[src/rtl/sma_ds_inv_if.sv]
// Streaming bus for the moving-sum inverter: window sums in, recovered samples out.
// The master side drives window sums and downstream ready; the slave side is the inverter.
interface sma_ds_inv_if;
  logic               s_valid;
  logic               s_ready;
  logic signed [17:0] s;
  logic               m_valid;
  logic               m_ready;
  logic signed [15:0] x;
  logic               err;

  modport master (
    output s_valid, s, m_ready,
    input  s_ready, m_valid, x, err
  );

  modport slave (
    input  s_valid, s, m_ready,
    output s_ready, m_valid, x, err
  );
endinterface

[src/rtl/sma_ds_inv.sv]
// Inverts a 4-tap moving sum: x[n] = S[n] - S[n-1] + x[n-4], saturated to 16 bits
// with a sticky overflow flag and a one-deep registered output stage.
module sma_ds_inv (
  input logic         clk,
  input logic         rst,
  input logic         clr,
  sma_ds_inv_if.slave bus
);
  localparam int unsigned SW = 18;
  localparam int unsigned XW = 16;
  localparam int unsigned RW = 20;
  localparam logic signed [RW-1:0] X_MAX = 20'sd32767;
  localparam logic signed [RW-1:0] X_MIN = -20'sd32768;

  logic signed [SW-1:0] s_prev;
  logic signed [XW-1:0] h1, h2, h3, h4;
  logic signed [XW-1:0] x_q;
  logic                 m_valid_q;
  logic                 err_q;

  logic                 accept;
  logic                 sat;
  logic signed [RW-1:0] r;
  logic signed [XW-1:0] res;

  // Output stage can take a new result when empty or draining; clr blocks intake.
  assign bus.s_ready = (!m_valid_q || bus.m_ready) && !clr;
  assign accept      = bus.s_valid && bus.s_ready;

  assign bus.x       = x_q;
  assign bus.m_valid = m_valid_q;
  assign bus.err     = err_q;

  // Difference plus the sample that just left the window, clamped to 16 bits.
  always_comb begin
    r   = RW'(bus.s) - RW'(s_prev) + RW'(h4);
    sat = 1'b0;
    res = r[XW-1:0];
    if (r > X_MAX) begin
      res = 16'sh7FFF;
      sat = 1'b1;
    end else if (r < X_MIN) begin
      res = 16'sh8000;
      sat = 1'b1;
    end
  end

  always_ff @(posedge clk or negedge rst) begin
    if (!rst) begin
      s_prev    <= '0;
      h1        <= '0;
      h2        <= '0;
      h3        <= '0;
      h4        <= '0;
      x_q       <= '0;
      m_valid_q <= 1'b0;
      err_q     <= 1'b0;
    end else if (clr) begin
      s_prev    <= '0;
      h1        <= '0;
      h2        <= '0;
      h3        <= '0;
      h4        <= '0;
      x_q       <= '0;
      m_valid_q <= 1'b0;
      err_q     <= 1'b0;
    end else if (accept) begin
      s_prev    <= bus.s;
      h4        <= h3;
      h3        <= h2;
      h2        <= h1;
      h1        <= res;
      x_q       <= res;
      m_valid_q <= 1'b1;
      err_q     <= err_q | sat;
    end else if (m_valid_q && bus.m_ready) begin
      m_valid_q <= 1'b0;
    end
  end
endmodule

[src/flat_wrapper.sv]
// flat-port wrapper written by rule: the top's interface ports become plain ports
module sma_ds_inv_flat 
  (clk, rst, clr, bus_s_valid, bus_s, bus_m_ready, bus_s_ready, bus_m_valid, bus_x, bus_err);
  sma_ds_inv_if bus_i ();
  input logic clk;
  input logic rst;
  input logic clr;
  input wire logic [$bits(bus_i.s_valid)-1:0] bus_s_valid;
  input wire logic [$bits(bus_i.s)-1:0] bus_s;
  input wire logic [$bits(bus_i.m_ready)-1:0] bus_m_ready;
  output wire logic [$bits(bus_i.s_ready)-1:0] bus_s_ready;
  output wire logic [$bits(bus_i.m_valid)-1:0] bus_m_valid;
  output wire logic [$bits(bus_i.x)-1:0] bus_x;
  output wire logic [$bits(bus_i.err)-1:0] bus_err;
  assign bus_i.s_valid = bus_s_valid;
  assign bus_i.s = bus_s;
  assign bus_i.m_ready = bus_m_ready;
  assign bus_s_ready = bus_i.s_ready;
  assign bus_m_valid = bus_i.m_valid;
  assign bus_x = bus_i.x;
  assign bus_err = bus_i.err;
  sma_ds_inv u_core (.clk(clk), .rst(rst), .clr(clr), .bus(bus_i));
endmodule
[config.mk]
export PLATFORM = asap7
export DESIGN_NAME = sma_ds_inv_flat
export DESIGN_NICKNAME = d
export VERILOG_FILES = /design/src/rtl/sma_ds_inv_if.sv /design/src/rtl/sma_ds_inv.sv /design/src/flat_wrapper.sv
export SDC_FILE = /design/constraint.sdc
export NUM_CORES = 1
export LEC_CHECK = 0
export BUFFER_PORTS_ARGS = -buffer_cell BUFx4_ASAP7_75t_R
export CAP_MARGIN = 20
export CORE_ASPECT_RATIO = 0.8
export CORE_MARGIN = 1.2
export CORE_UTILIZATION = 60
export CORNER = TC
export CTS_CLUSTER_DIAMETER = 50
export DETAILED_ROUTE_END_ITERATION = 8
export PLACE_DENSITY_LB_ADDON = 0.3
export SETUP_SLACK_MARGIN = 30.0
export SLEW_MARGIN = 20
export SYNTH_ARGS = -nofsm -noshare
export SYNTH_HDL_FRONTEND = slang
export SYNTH_SLANG_ARGS = --single-unit
[constraint.sdc]
# times in ps, capacitances in fF
create_clock -name clk -period 630 [get_ports clk]
set_input_delay 31.5 -clock clk [delete_from_list [all_inputs] [get_ports clk]]
set_output_delay 31.5 -clock clk [all_outputs]
set_load 0.5 [all_outputs]
==> metrics.cfg, run 1 <==
[logic_synthesis]
synthCells=521
synthTopCellsByArea=DFFASRHQNx1 (41%), OAI21x1 (7.4%), OR3x1 (5.5%)
yosysWarnings=1
synth-seq-cells=84
synth_top_area_share_pct=40.7
synthFlopType=DFFASRHQNx1
netlist_area_um2=78.3
ys_seq_area_share_pct=40.7
syn_avg_cell_area_um2=0.150
ys_top_cells_by_count=DFFASRHQNx1 (84), INVx1 (63), OAI21x1 (50)
yosysUniqueCellTypes=39
synthArstFlopShare_pct=100
synth.most_common_cell=DFFASRHQNx1
synth_top_cell_by_area=DFFASRHQNx1

[grt]
grt_pass1_wl_um=2480
grt.overflow.total=0
grt_max_degree=85
grt_pass1_vias=4940
grt_use_total_pct=9.90

[routing]
routedWlPerCell_um=2.03
vias=5384
drtIter0Drc=186
drc=0
ant_nets=0
wl_um=1490
avgViaCountPerCell=7.36
dr.pass1.iters=4

[placed_design]
gp_congestion=0.593
portBuffers=41
hpwlAfterDp_um=1080

[final_layout]
multi_input_area_um2=41.8
fill_cells=641
area_growth_pct=14.6
diodes=0
regArea_um2=31.8
drive_above_1_share_pct=29.9
nets=694

[cts]
cts_root_buf=BUFx4
postCtsSetupBuffers=0
ctsResizeCount=0
cts_tree=done
cts.clk_slew.worst_paths_ps=25
numCtsBuffers=9
clk_path_buf_depth=2
clk_latency_ps=66
postCtsHoldBufs=19
cts_max_level=3
clock_sinks=84

[worst_setup_path]
path_cells=FAx1 -> OA211x2 -> OA22x2 -> MAJx2 -> AOI211x1 -> NOR3x1 -> OA211x2 -> AO21x2 -> AO221x2
reg2reg_depth=9
required_ps=690
cp-startpoint=u_core.h4[15]
cp_slowest_stage_delay_ps=140
critPathLaunchType=register
worstSetupEndpoint=u_core.h1[7]
r2r-end=u_core.h1[7]
cp_slowest_cell=FAx1
crit_top_cell=OA211x2
worstSetupPathType=reg -> reg
r2r_start=u_core.h4[15]
cp.arrival_ps=615
end_kind=register
rrSetupSlack_ps=76
crit_fanout=15

[pwr]
total_power_uw=430
power.density_nw_per_um2=4790
power_leakage_nw=58.4
peakVddDrop_uv=1780

[timing]
setup_violations=0
tns_ps=0
slew_headroom_pct=22.3
finalHoldViolCount=0
fin_crit_sh_pct=88.0
finClkSkew_ps=4.27
worst_pin_slew_ps=249
fmax_ghz=1.80
period_needed_ps=554
finalMaxSlewViolations=0
rsz0062_at_grt=false

[floorplanning]
ios=42
initial_core_util_pct=61.8
die_h_um=12.6
die-width_um=15.2
core_um2=127
num_rows=37
fp.dieArea_um2=191

[run]
drv_cap=0

[worst_hold_path]
hp-class=in -> reg

[outcome]
outcome=finished, final reports clean

==> flip-flops by register name (all words and copies together) (netlist names) <==
signal              cells
u_core.h2              16
u_core.h4              16
u_core.s_prev          18
u_core.bus.m_valid      1
u_core.h3              16
u_core.bus.err          1
u_core.h1              16
==> through the flow <==
| step | util (%) | area [um2] | hold slack [ps] | worst slack [ps] | cells |
|---|---|---|---|---|---|
| floorplan | - | 82.0 | 10.3 | 118 | 604 |
| global placement | 68.4 | 86.7 | 54.5 | 97.8 | 697 |
| detailed placement | 68.4 | 86.7 | 55.4 | 83.0 | 697 |
| CTS | 70.8 | 89.7 | 2.39 | 80.8 | 731 |
| global route | 70.8 | 89.8 | 0.548 | 56.9 | 732 |
| finish | 70.8 | 89.8 | 4.41 | 75.8 | 732 |
==> worst min-delay path by stage <==
stage                   from                  to  slack [ps]  cells after the start
3_5_place_dp   u_core.h3[14]       u_core.h4[14]          55                      1
4_1_cts          bus_m_ready  u_core.bus.m_valid           2                      3
2_1_floorplan            rst      u_core.bus.err          10                      0
5_1_grt          bus_m_ready  u_core.bus.m_valid         0.5                      3
6_report         bus_m_ready  u_core.bus.m_valid           4                      3
3_3_place_gp    u_core.h2[3]        u_core.h3[3]          54                      1
==> layout by cell type, fill, tap and decap left out, drive strengths merged, types with 3 or more instances in the layout <==
master and instances:
XOR2 19, OR4 4, NAND3 3, AOI21 7, OR2 3, AO21 38, AND3 21, AO31 3
NAND2 11, AND2 29, DFFASRHQN 84, OAI21 50, XNOR2 23, AO211 3, TIEHI 84, BUF 76
OA21 6, AND4 5, FA 17, AOI221 3, NOR2 7, MAJ 16, OR3 49, AO221 19
INV 65, OA211 4
==> metal layers <==
layer / GRT usage (%) / vias to the layer above / routed length (um)
M1: - / 1925 / -
M2: 24.5 / 2989 / 547
M3: 18.6 / 420 / 731
M4: 3.21 / 50 / 172
M7: 0 / - / 0
M6: 0 / 0 / 0
M5: 2.51 / 0 / 37
==> area by class of cell <==
type | instances | share of cell area (%)
Timing Repair Buffer | 63 | 6.54
Clock inverter | 2 | 0.260
Clock buffer | 13 | 1.57
Multi-Input combinational cell | 349 | 46.6
Inverter | 63 | 3.07
Sequential cell | 84 | 35.5
Tie cell | 84 | 4.09
Tap cell | 74 | 2.40
==> report_power, final <==
| group | internal [mW] | leakage, nW | switching, mW | total, mW |
|---|---|---|---|---|
| registers | 0.124 | 12.4 | 0.0135 | 0.138 |
| logic | 0.0988 | 44.0 | 0.0966 | 0.195 |
| clock network | 0.0417 | 2.00 | 0.0552 | 0.0969 |
| total | 0.265 | 58.4 | 0.165 | 0.430 |
==> cell families (layout without fill, tap and decap cells) <==
group	after synthesis	in the layout	share of synthesized area [%]
flops	84	84	40.7
xor+xnor	42	42	8.73
buf+inv	87	141	5.86
compound gates	140	140	22.0
other cells	1	84	0.0558
simple gates	134	134	15.6
fa+ha+maj	33	33	7.11
==> critical path, delay by kind of cell (launching register included) <==
| family | cells | cell delay (ps) |
|---|---|---|
| flip-flops | 1 | 89 |
| adder cells (fa/ha/maj) | 2 | 171 |
| AO/OA/AOI/OAI | 6 | 254 |
| AND/OR/NAND/NOR | 1 | 29 |
(Power assumes the default switching activity.)
==> run 2, diff against run 1 <==
--- a/config.mk
+++ b/config.mk
@@ -7,3 +7,3 @@
 export LEC_CHECK = 0
-export BUFFER_PORTS_ARGS = -buffer_cell BUFx4_ASAP7_75t_R
+export BUFFER_PORTS_ARGS = -buffer_cell BUFx3_ASAP7_75t_R
 export CAP_MARGIN = 20
@@ -15,2 +15,3 @@
 export DETAILED_ROUTE_END_ITERATION = 8
+export HOLD_SLACK_MARGIN = 8.0
 export PLACE_DENSITY_LB_ADDON = 0.3
--- a/constraint.sdc
+++ b/constraint.sdc
@@ -4,2 +4,2 @@
 set_output_delay 31.5 -clock clk [all_outputs]
-set_load 0.5 [all_outputs]
+set_load 1 [all_outputs]
==> metrics.cfg, run 2 (same netlist as run 1, synthesis figures left out) <==
[outcome]
outcome=finished, final reports clean  ; unchanged

[routing]
wl_um=1520  ; was 1490 um
vias=5654  ; was 5384
ant_nets=0  ; unchanged
routedWlPerCell_um=2.00  ; was 2.03 um
avgViaCountPerCell=7.45  ; was 7.36
dr.pass1.iters=4  ; unchanged
drtIter0Drc=188  ; was 186
drc=0  ; unchanged

[placed_design]
gp_congestion=0.598  ; was 0.593
hpwlAfterDp_um=1110  ; was 1080 um
portBuffers=41  ; unchanged

[cts]
numCtsBuffers=9  ; unchanged
postCtsHoldBufs=42  ; was 19
postCtsSetupBuffers=0  ; unchanged
cts.clk_slew.worst_paths_ps=27  ; was 25 ps
clk_path_buf_depth=2  ; unchanged
clock_sinks=84  ; unchanged
clk_latency_ps=67  ; was 66 ps
cts_max_level=3  ; unchanged
cts_tree=done  ; unchanged
ctsResizeCount=0  ; unchanged
cts_root_buf=BUFx4  ; unchanged

[pwr]
power_leakage_nw=60.7  ; was 58.4 nW
peakVddDrop_uv=1930  ; was 1780 uV
p_int_uw=272  ; was 265 uW
power.density_nw_per_um2=4810  ; was 4790 nW/um2
p_sw_uw=170  ; was 165 uW
pwr-share-seq_pct=31.2  ; was 32.1%
p_comb_share_pct=44.9  ; was 45.4%
power_frac_clock_pct=23.9  ; was 22.5%
swShare_pct=38.5  ; was 38.4%

[floorplanning]
ios=42  ; unchanged
die_h_um=12.6  ; unchanged
initial_core_util_pct=61.8  ; unchanged
fp.dieArea_um2=191  ; unchanged
die-width_um=15.2  ; unchanged
core_um2=127  ; unchanged
num_rows=37  ; unchanged

[worst_setup_path]
critPathLaunchType=register  ; unchanged
cp.arrival_ps=614  ; was 615 ps
crit_fanout=15  ; unchanged
required_ps=692  ; was 690 ps
end_kind=register  ; unchanged
worstSetupPathType=reg -> reg  ; unchanged

[timing]
finalHoldViolCount=0  ; unchanged
finalMaxSlewViolations=0  ; unchanged
slew_headroom_pct=37.3  ; was 22.3%
setup_violations=0  ; unchanged
tns_ps=0  ; unchanged
rsz0062_at_grt=false  ; unchanged
period_needed_ps=553  ; was 554 ps
finClkSkew_ps=5.16  ; was 4.27 ps
worst_pin_slew_ps=201  ; was 249 ps
holdWs_ps=13.3  ; was 4.41 ps
fmax_ghz=1.81  ; was 1.80 GHz
fin_crit_sh_pct=87.7  ; was 88.0%

[final_layout]
regMostFlops=u_core.s_prev  ; unchanged
drive_above_1_share_pct=32.7  ; was 29.9%
multi_input_area_um2=41.8  ; unchanged
regArea_um2=31.8  ; unchanged
area_growth_pct=17.5  ; was 14.6%
nets=720  ; was 694
diodes=0  ; unchanged
fill_cells=596  ; was 641
final_cell_mix=DFFASRHQNx1 (84), TIEHIx1 (84), INVx1 (63)  ; unchanged
largest_reg_flops=18  ; unchanged

[run]
drv_cap=0  ; unchanged

[worst_hold_path]
hp-class=in -> reg  ; unchanged

[grt]
grt_pass1_wl_um=2490  ; was 2480 um
grt_pass1_vias=5050  ; was 4940
grt.overflow.total=0  ; unchanged
grt_max_degree=67  ; was 85
grt_use_total_pct=9.94  ; was 9.90%

run 2: worst max-delay path, stage by stage, from the launching register on:
cell and delay, ps:
DFFASRHQNx1 89, FAx1 140, OA211x2 66, OA22x2 29
MAJx2 32, AOI211x1 32, NOR3x1 30, OA211x2 41
AO21x2 45, AO221x2 43
run 2: final cells by class:
| type | count | area share, % |
|---|---|---|
| multi-input combinational | 349 | 45.5 |
| sequential | 84 | 34.6 |
| timing repair buffer | 89 | 8.35 |
| tie | 84 | 3.99 |
| inverter | 63 | 2.99 |
| tap | 74 | 2.34 |
| clock buffer | 13 | 1.71 |
| clock inverter | 3 | 0.554 |
run 2: path summary, 6_finish.rpt:
kind                          startpoint            endpoint  slack (ps)  depth (start not counted)
max in group asynchronous            rst       u_core.h4[15]         569                          5
setup / recovery           u_core.h4[15]       u_core.h1[11]          77                          9
setup reg to reg           u_core.h4[15]       u_core.h1[11]          77                          9
min in group asynchronous            rst        u_core.h4[1]          24                          5
hold reg to reg             u_core.h3[5]        u_core.h4[5]          49                          1
hold / removal               bus_m_ready  u_core.bus.m_valid          13                          4
run 2: power groups by stage:
stage	logic [mW]	clock network [mW]	registers [mW]
finish	0.199	0.106	0.138
global route	0.207	0.111	0.139
CTS	0.198	0.106	0.138
detailed placement	0.193	0	0.141
global placement	0.189	0	0.141
floorplan	0.157	0	0.139
run 2: per-stage QoR:
step / std cells / utilization, % / power [mW] / worst slack [ps] / cell area (um2)
after global routing: 759 / 72.6 / 0.457 / 58.6 / 92.0
after CTS: 758 / 72.5 / 0.442 / 79.1 / 92.0
after global placement: 698 / 68.0 / 0.330 / 95.7 / 86.2
after floorplan: 604 / - / 0.296 / 118 / 82.0
final: 759 / 72.6 / 0.442 / 77.4 / 92.0
after detailed placement: 700 / 68.5 / 0.334 / 80.8 / 86.8
run 2: metal layers:
| layer | track usage (%) | wire, um | up-vias |
|---|---|---|---|
| M7 | 0 | 0 | - |
| M6 | 0 | 0 | 0 |
| M5 | 2.38 | 35 | 2 |
| M4 | 3.31 | 166 | 41 |
| M3 | 19.2 | 748 | 432 |
| M2 | 24.1 | 568 | 3202 |
| M1 | - | - | 1977 |
==> run 3, diff against run 2 <==
- CORE_UTILIZATION: 60 -> 55
==> metrics.cfg, run 3 (same netlist as run 1, synthesis figures left out) <==
[outcome]
outcome=finished, final reports clean  ; unchanged

[grt]
groute.layer.m4.usage_pct=3.21  ; was 3.31%
grt_use_total_pct=9.34  ; was 9.94%
grt_use_m2_pct=22.7  ; was 24.1%
grt_pass1_vias=4956  ; was 5050
grt_max_degree=79  ; was 67
grt_use_m3_pct=17.7  ; was 19.2%
grt.overflow.total=0  ; unchanged
grt_most_used_layer=M2  ; unchanged
grt_pass1_wl_um=2450  ; was 2490 um

[floorplanning]
die_h_um=13.1  ; was 12.6 um
core_um2=136  ; was 127 um2
ios=42  ; unchanged
num_rows=38  ; was 37
initial_core_util_pct=57.5  ; was 61.8%
fp.dieArea_um2=206  ; was 191 um2
die-width_um=15.7  ; was 15.2 um

[timing]
finClkSkew_ps=4.56  ; was 5.16 ps
fmax_ghz=1.83  ; was 1.81 GHz
period_needed_ps=546  ; was 553 ps
rsz0062_at_grt=false  ; unchanged
worst_pin_slew_ps=179  ; was 201 ps
slew_headroom_pct=44.1  ; was 37.3%
finalHoldViolCount=0  ; unchanged
setup_violations=0  ; unchanged
fin_crit_sh_pct=86.6  ; was 87.7%
finalMaxSlewViolations=0  ; unchanged
holdWs_ps=14.6  ; was 13.3 ps
tns_ps=0  ; unchanged

[routing]
vias=5615  ; was 5654
avgViaCountPerCell=7.37  ; was 7.45
dr.pass1.iters=4  ; unchanged
routedWlPerCell_um=2.00  ; about the same
ant_nets=0  ; unchanged
drtIter0Drc=184  ; was 188
drc=0  ; unchanged
wl_um=1520  ; about the same

[cts]
cts_max_level=3  ; unchanged
clock_sinks=84  ; unchanged
clk_latency_ps=68  ; was 67 ps
postCtsSetupBuffers=0  ; unchanged
numCtsBuffers=9  ; unchanged
cts_root_buf=BUFx4  ; unchanged
cts.clk_slew.worst_paths_ps=27  ; about the same
cts_tree=done  ; unchanged
clk_path_buf_depth=2  ; unchanged

[final_layout]
largest_reg_flops=18  ; unchanged
stdcell_count=762  ; was 759
area_growth_pct=17.3  ; was 17.5%
diodes=0  ; unchanged
final_cell_mix=DFFASRHQNx1 (84), TIEHIx1 (84), INVx1 (63)  ; unchanged
drive_above_1_share_pct=32.8  ; was 32.7%
nets=721  ; was 720
post-route-util_pct=67.4  ; was 72.6%
regMostFlops=u_core.s_prev  ; unchanged

[placed_design]
hpwlAfterDp_um=1080  ; was 1110 um
dpl.cell_count=701  ; was 700
gp_congestion=0.592  ; was 0.598
portBuffers=41  ; unchanged

[pwr]
peakVddDrop_uv=1670  ; was 1930 uV
power_leakage_nw=60.6  ; was 60.7 nW
power.density_nw_per_um2=4750  ; was 4810 nW/um2

[worst_setup_path]
cp.arrival_ps=596  ; was 614 ps
critPathLaunchType=register  ; unchanged
worstSetupPathType=reg -> reg  ; unchanged
crit_fanout=15  ; unchanged
required_ps=680  ; was 692 ps
end_kind=register  ; unchanged

[worst_hold_path]
hp-class=in -> reg  ; unchanged

[run]
drv_cap=0  ; unchanged

-- run 3: cell type report --
class | instances | area (um2)
Tap cell | 76 | 2.22
Clock buffer | 12 | 1.37
Fill cell | 697 | 44.4
Clock inverter | 4 | 0.379
Inverter | 63 | 2.76
Timing Repair Buffer | 90 | 7.77
Tie cell | 84 | 3.67
Multi-Input combinational cell | 349 | 41.8
Sequential cell | 84 | 31.8
-- run 3: final timing paths --
kind                                    start            endpoint  slack (ps)  cells after the start
worst min register to register   u_core.h3[3]        u_core.h4[3]          50                      1
worst min-delay path              bus_m_ready  u_core.bus.m_valid          15                      4
worst max register to register  u_core.h4[15]        u_core.h1[2]          84                      9
max in group asynchronous                 rst        u_core.h1[9]         531                      6
worst max-delay path            u_core.h4[15]        u_core.h1[2]          84                      9
min in group asynchronous                 rst        u_core.h4[2]          16                      5
-- run 3: worst max-delay path, cell delays in order (launching register included) --
cell and delay (ps):
DFFASRHQNx1 89, FAx1 137, OA211x2 66, OA22x2 28, MAJx2 31, AOI211x1 29, OA21x2 32, OA211x2 30
AO21x2 42, AO221x2 40
-- run 3: timing repair --
item / CTS / global route
endpoints found under the setup margin: 0 / 0
hold endpoints to repair: 25 / 0
hold buffers: 43 / 0
gates resized for setup: 0 / 0
-- run 3: routing by layer --
| layer | wire length (um) | vias up |
|---|---|---|
| M3 | 737 | 433 |
| M2 | 571 | 3147 |
| M4 | 174 | 54 |
| M7 | 0 | - |
| M5 | 37 | 0 |
| M1 | - | 1981 |
| M6 | 0 | 0 |
-- run 3: metrics by stage --
stage	cell area [um2]	power [mW]	setup WS (ps)
global placement	86.3	0.331	98.1
CTS	91.2	0.436	86.2
global route	91.9	0.452	65.3
floorplan	82.0	0.296	118
detailed placement	86.3	0.333	89.7
finish	91.9	0.437	84.4
-- run 3: where the power goes --
part	total [mW]	internal [mW]	switching, mW
Combinational	0.199	0.0991	0.0995
Sequential	0.138	0.124	0.0138
Clock	0.0999	0.0427	0.0572
